### config.mk
export PLATFORM = asap7
export DESIGN_NAME = stage_wb
export DESIGN_NICKNAME = d
export VERILOG_FILES = /design/src/rtl/stage_wb.sv
export SDC_FILE = /design/constraint.sdc
export NUM_CORES = 1
export LEC_CHECK = 0
export BUFFER_PORTS_ARGS = -buffer_cell BUFx2_ASAP7_75t_R
export CORE_MARGIN = 1.5
export CORE_UTILIZATION = 49
export CORNER = BC
export CTS_CLUSTER_DIAMETER = 10
export CTS_CLUSTER_SIZE = 14
export DETAILED_ROUTE_END_ITERATION = 10
export GPL_ROUTABILITY_DRIVEN = 1
export PLACE_DENSITY = 0.89
export SYNTH_ARGS = -nofsm -noshare
export SYNTH_HDL_FRONTEND = slang
export SYNTH_SLANG_ARGS = --single-unit
export TNS_END_PERCENT = 30
### constraint.sdc
# times in ps, capacitances in fF
create_clock -name clk -period 250 [get_ports clk]
set_input_delay 12.5 -clock clk [delete_from_list [all_inputs] [get_ports clk]]
set_output_delay 12.5 -clock clk [all_outputs]
set_load 2 [all_outputs]
### src/rtl/stage_wb.sv
// rtl/stage_wb.sv - MEM/WB pipeline register with load alignment, misalign detect and retire counter
`ifndef REG_WIDTH
`define REG_WIDTH 32
`endif

module stage_wb #(
  parameter int REG_WIDTH     = `REG_WIDTH,
  parameter int RF_ADDR_WIDTH = 5
) (
  input  logic                     clk,
  input  logic                     reset_n,
  input  logic                     EX_MEM_valid,
  input  logic                     EX_MEM_reg_write_en,
  input  logic [RF_ADDR_WIDTH-1:0] EX_MEM_rd,
  input  logic [6:0]               EX_MEM_inst_opcode,
  input  logic [2:0]               EX_MEM_funct3,
  input  logic [REG_WIDTH-1:0]     EX_MEM_alu_out,
  input  logic [REG_WIDTH-1:0]     DMEM_data_out,
  input  logic                     stall,
  input  logic                     flush,
  output logic                     WB_valid,
  output logic                     WB_reg_write_en,
  output logic [RF_ADDR_WIDTH-1:0] WB_rd,
  output logic [REG_WIDTH-1:0]     WB_data,
  output logic                     WB_misalign,
  output logic [63:0]              instret
);

  localparam logic [6:0] OP_LOAD = 7'b0000011;
  localparam logic [6:0] OP_JAL  = 7'b1101111;
  localparam logic [6:0] OP_JALR = 7'b1100111;

  logic [1:0]           offset;
  logic [7:0]           byte_lane;
  logic [15:0]          half_lane;
  logic                 is_load;
  logic                 misaligned;
  logic [REG_WIDTH-1:0] next_data;
  logic                 next_we;
  // Low after reset; the first post-reset edge only arms capture.
  logic                 armed;

  // Select the load lane, extend it, and detect misaligned accesses.
  always_comb begin
    offset     = EX_MEM_alu_out[1:0];
    byte_lane  = DMEM_data_out[{offset, 3'b000} +: 8];
    half_lane  = offset[1] ? DMEM_data_out[31:16] : DMEM_data_out[15:0];
    is_load    = (EX_MEM_inst_opcode == OP_LOAD);
    misaligned = 1'b0;
    next_data  = EX_MEM_alu_out;
    if (is_load) begin
      case (EX_MEM_funct3)
        3'b000: next_data = {{(REG_WIDTH-8){byte_lane[7]}}, byte_lane};
        3'b001: begin
          misaligned = offset[0];
          next_data  = {{(REG_WIDTH-16){half_lane[15]}}, half_lane};
        end
        3'b100: next_data = {{(REG_WIDTH-8){1'b0}}, byte_lane};
        3'b101: begin
          misaligned = offset[0];
          next_data  = {{(REG_WIDTH-16){1'b0}}, half_lane};
        end
        // LW and the unused encodings all read the full word.
        default: begin
          misaligned = (offset != 2'b00);
          next_data  = DMEM_data_out;
        end
      endcase
      if (misaligned) next_data = '0;
    end else if (EX_MEM_inst_opcode == OP_JAL || EX_MEM_inst_opcode == OP_JALR) begin
      next_data = DMEM_data_out;
    end
    next_we = EX_MEM_valid & EX_MEM_reg_write_en & (EX_MEM_rd != '0) & ~misaligned;
  end

  // MEM/WB register and retired-instruction counter; flush beats stall.
  always_ff @(posedge clk or negedge reset_n) begin
    if (!reset_n) begin
      armed           <= 1'b0;
      WB_valid        <= 1'b0;
      WB_reg_write_en <= 1'b0;
      WB_rd           <= '0;
      WB_data         <= '0;
      WB_misalign     <= 1'b0;
      instret         <= 64'd0;
    end else if (!armed) begin
      armed <= 1'b1;
    end else if (flush) begin
      WB_valid        <= 1'b0;
      WB_reg_write_en <= 1'b0;
      WB_rd           <= '0;
      WB_data         <= '0;
      WB_misalign     <= 1'b0;
    end else if (!stall) begin
      WB_valid        <= EX_MEM_valid;
      WB_reg_write_en <= next_we;
      WB_rd           <= EX_MEM_rd;
      WB_data         <= next_data;
      WB_misalign     <= EX_MEM_valid & misaligned;
      if (EX_MEM_valid) instret <= instret + 64'd1;
    end
  end

endmodule

## Word level (Yosys, flattened, before mapping)

Index checks and enable logic that the tools add are counted.

| word-level totals | value |
|---|---|
| bits in registers | 105 |
| latch bits | 0 |
| RAM bits | 0 |
| bits in read-only memories | 0 |
| bits of input ports | 85 |
| output and inout bits | 104 |
| logic and storage cells | 49 |
| memories | 0 |

| cells by class | value |
|---|---|
| add/subtract/negate cells | 1 |
| multipliers | 0 |
| divide/modulo/power cells | 0 |
| order comparisons | 0 |
| equal/unequal tests | 7 |
| shift operators | 1 |
| mux-type cells | 18 |
| bitwise operators | 7 |
| reductions and logical operators | 8 |

Operator list:

| cell | count |
|---|---|
| 32-bit 2-to-1 mux | 5 |
| 32-bit one-hot mux with 4 select lines | 1 |
| 64-bit by 1-bit adder with 64-bit output (second input constant) | 1 |
| 32-bit by 6-bit indexed part select with 8-bit output | 1 |
| 16-bit 2-to-1 mux | 1 |
| 7-bit == test (second input constant) | 2 |
| 5-bit 2-to-1 mux | 2 |
| 1-bit 2-to-1 mux | 8 |
| 7-bit by 2-bit == test with 1-bit output (second input constant) | 1 |
| 3-bit == test (second input constant) | 2 |
| 5-bit nonzero test | 1 |
| 1-bit AND | 4 |
| 4-bit AND reduction | 1 |
| 2-bit OR reduction | 2 |
| 3-bit by 1-bit == test with 1-bit output (second input constant) | 1 |
| 3-bit logical NOT | 1 |
| 1-bit inverter | 3 |
| 2-bit by 1-bit inequality test with 1-bit output (second input constant) | 1 |
| 1-bit one-hot mux with 2 select lines | 1 |
| 2-bit AND reduction | 1 |
| 2-bit nonzero test | 1 |
| 1-bit logical OR | 1 |

## Depth between registers and ports, before layout

| depth | value |
|---|---|
| depth after elaboration | 9 |
| depth in mapped cells | 8 |
| depth with buffers taken out | 6 |

## Least setup slack after synthesis

No wires, ideal clock.

| path | value |
|---|---|
| path type | register to register |
| start point | register instret[4] |
| end point | register instret[52] |
| library setup time | 15.3 ps |
| arrival | 254.5 ps |
| data required time | 234.7 ps |
| setup slack | -19.9 ps |
| stages on the path, launching flop included | 7 |
| path buffers | 0 |
| period minus slack after synthesis | 269.9 ps |
| cell sequence | DFFASRHQNx1 -> OR4x1 -> OR5x1 -> OR4x1 -> OR5x1 -> OR4x1 -> XNOR2x1 |

| on the way | value |
|---|---|
| cells in the longest elaborated chain, start to end | 1 |

Ends and longest elaborated chain:

| element | line | text |
|---|---|---|
| start, declared | 26 | `output logic [63:0] instret` |
| start signal, assigned | 100 | `if (EX_MEM_valid) instret <= instret + 64'd1;` |
| 64-bit by 1-bit adder with 64-bit output | 100 |  |

No other way between the ends.
A chain may end at the register's enable or synchronous reset.

## Final worst setup path

| path | value |
|---|---|
| start point | register armed |
| end point | register instret[43] |

| on the way | value |
|---|---|
| cells in the longest elaborated chain, start to end | 1 |

Ends and longest elaborated chain:

| element | line | text |
|---|---|---|
| start, declared | 41 | `logic armed;` |
| start signal, assigned | 79 | `armed <= 1'b0;` |
| start signal, assigned | 87 | `armed <= 1'b1;` |
| 4-bit AND reduction (no source line) | - |  |

No other way between the ends.

==> impl_metrics.yaml <==
status:
  status: "finished with violations"
  violations: "negative setup slack"
grt:
  grt_pass1_wl_um: 3990
  groute.layer.m2.usage_pct: 22.8
  overflow: 0
  grt_pass1_vias: 7767
  use_m4_pct: 4.94
  grt_busiest_layer: "M2"
  use_m3_pct: 22.8
  grt.total_usage_pct: 11.0
  grt_max_degree: 42
placement:
  place_congestion: 0.583
  place_inst: 1077
  hpwl_um: 1960
  port_buffers: 188
routing:
  ant_nets: 0
  num_vias: 8273
  post-route-drc-count: 0
  drt_pass1_iterations: 5
  drt_iter0_markers: 172
  wl_per_cell_um: 2.19
  post_drt_via_cell_ratio: 7.00
  drt_wl_total_um: 2590
sta:
  fin_tns_setup_ps: -9.07
  tightest_slew_ps: 116
  rsz0062_at_grt: "yes"
  hold_viol: 0
  fin_crit_ps: 253
  max_freq_ghz: 3.95
  clock_skew_ps: 3.78
  maxSlewViolCount: 0
  worst_slack_ps: -3.06
  post-route-period-util_pct: 101
  slew_headroom_pct: 63.6
  finalSetupViolCount: 5
yosys:
  synth_area_sq_um: 91.8
  yosysTopAreaCellShare_pct: 43.4
  synth_area_leaders: "DFFASRHQNx1, XNOR2x2, AO21x1"
  synthArstFlopShare_pct: 100
  synth_area_leader_cell: "DFFASRHQNx1"
  syn_area_per_cell_sq_um: 0.139
  synth_cells: 661
  ys_warn_count: 1
  yosysMostFrequentCell: "INVx1"
  ys_ff_latch: 105
  seq_area_frac_synth_pct: 43.4
  synth_common_cells: "INVx1, DFFASRHQNx1, AO21x1, XNOR2x2, OR4x1"
  synth.distinct_cells: 27
  ys.flop_type: "DFFASRHQNx1"
power_and_ir_drop:
  power_leakage_nw: 66.7
  powerDensity_mw_per_mm2: 10800
  peakVddDrop_mv: 3.29
  fin_total_pwr_mw: 1.34
finish:
  stdcell_count: 1182
  fillers: 908
  register_area_sq_um: 39.8
  syn_to_final_growth_pct: 35.1
  diodes: 0
  drive_above_1_share_pct: 44.1
  nets: 1162
  multi_input_area_sq_um: 45.1
setup_path:
  critical_path_class: "flip-flop to flip-flop"
  crit_path_start_kind: "flip-flop"
  worst-endpoint-required_ps: 288
  critical-path-top-delay-family: "simple AND/OR/NAND/NOR gates"
  worstPathCellList: "OR3x1, OR5x1, OR3x1, OR5x1, BUFx6f, OR5x1, XNOR2x2"
  crit_path_frequent_cell: "OR5x1"
  cp.buffers_inverters: 1
  end_kind: "flip-flop"
  cp.arrival_ps: 291
  crit_path_top_delay_cell: "DFFASRHQNx1"
  crit_fanout: 5
  worst-r2r-setup-slack_ps: -3
  critPathMaxStageDelay_ps: 47
floorplan:
  initial_core_util_pct: 49.8
  die-area_sq_um: 278
  die_w_um: 16.7
  io_pins: 189
  rows: 50
  core_area_sq_um: 184
  die_h_um: 16.7
clock_tree:
  cts_tree: "done"
  cts.repair.resized: 0
  cts_sinks: 105
  cts_buffers: 9
  cts_root_buffer: "BUFx4"
  h-tree-depth: 3
  clockBufferDepth: 2
  clk_pin_slew_ps: 23
  insertion_delay_ps: 51
worst_hold_path:
  hold_path.class: "input pin to async pin"
run:
  cap_viol_max_count: 0
## placed cells by master (no fill, tap or decap), types with 8 or more instances in the layout
cell,n
TIEHIx1,106
BUFx3,51
OA22x2,12
OR2x2,16
OR5x1,16
DFFASRHQNx1,105
AO32x1,32
AND2x2,45
INVx1,111
BUFx2,272
AO221x1,8
AO21x1,92
XNOR2x2,57
BUFx4,9
NOR2x1,13
OR4x1,46
OR3x1,41
## final timing paths
kind,startpoint,depth (start not counted),to
min in group clk,EX_MEM_alu_out[5],4,WB_data[5]
max,armed,7,instret[43]
min,reset_n,4,instret[56]
max in group asynchronous,reset_n,4,WB_rd[4]
max reg2reg,armed,7,instret[43]
min reg2reg,WB_valid,1,WB_valid
## sequential cells by signal, indices dropped and copies added (netlist names)
signal           count
instret             64
WB_data             32
WB_rd                5
WB_misalign          1
WB_reg_write_en      1
WB_valid             1
armed                1
## metrics by stage
stage | setup WS [ps] | utilization, % | hold slack (ps) | instance area, sq um
after floorplan | -17.7 | - | -4.40 | 96.5
after global placement | -4.59 | 62.8 | 28.8 | 116
after detailed placement | -9.24 | 62.8 | 29.7 | 116
after CTS | -2.42 | 67.1 | 0.0712 | 124
after global routing | -5.90 | 67.3 | 0.0714 | 124
final | -3.06 | 67.3 | 1.03 | 124
## worst reg2reg max path, delay by kind of cell, from the launching register on
kind                      cells  stage delay [ps]
xor gates and xnor gates      1               21
buffers and inverters         1               19
DFF                           1               47
and+or+nand+nor               5              154
## layer usage
metal | routed length, um | share of wire (%)
M2 | 778 | 30
M5 | 94 | 3.6
M7 | 0 | 0
M4 | 437 | 17
M6 | 0 | 0
M3 | 1280 | 49
## where the power goes
part,switching (mW),internal (mW)
registers,0.0300,0.498
clock network,0.224,0.145
logic,0.214,0.232
## kinds of logic (layout without fill, tap and decap cells)
logic type | Yosys count | after routing | share of synthesized area (%)
XOR/XNOR | 62 | 62 | 10.9
AND/OR/NAND/NOR | 190 | 190 | 19.4
buffers and inverters | 139 | 455 | 7.51
flip-flops | 105 | 105 | 43.4
other | 1 | 106 | 0.0476
AO/OA/AOI/OAI | 164 | 164 | 18.7
## final cells by class
class / instances / share of cell area, %
Multi-Input combinational cell: 416 / 36.3
Sequential cell: 105 / 32.1
Timing Repair Buffer: 328 / 20.2
Inverter: 111 / 3.91
Tie cell: 106 / 3.74
Tap cell: 100 / 2.35
Clock buffer: 11 / 1.07
Clock inverter: 5 / 0.353
## repair_timing
action / CTS / global route
cloned: 1 / 0
endpoints found under the hold margin: 70 / 3
setup buffers: 5 / 0
setup endpoints to repair: 12 / 13
hold buffers: 80 / 3
pin swaps: 6 / 5
Note: power is estimated with default switching activity, not from simulation.
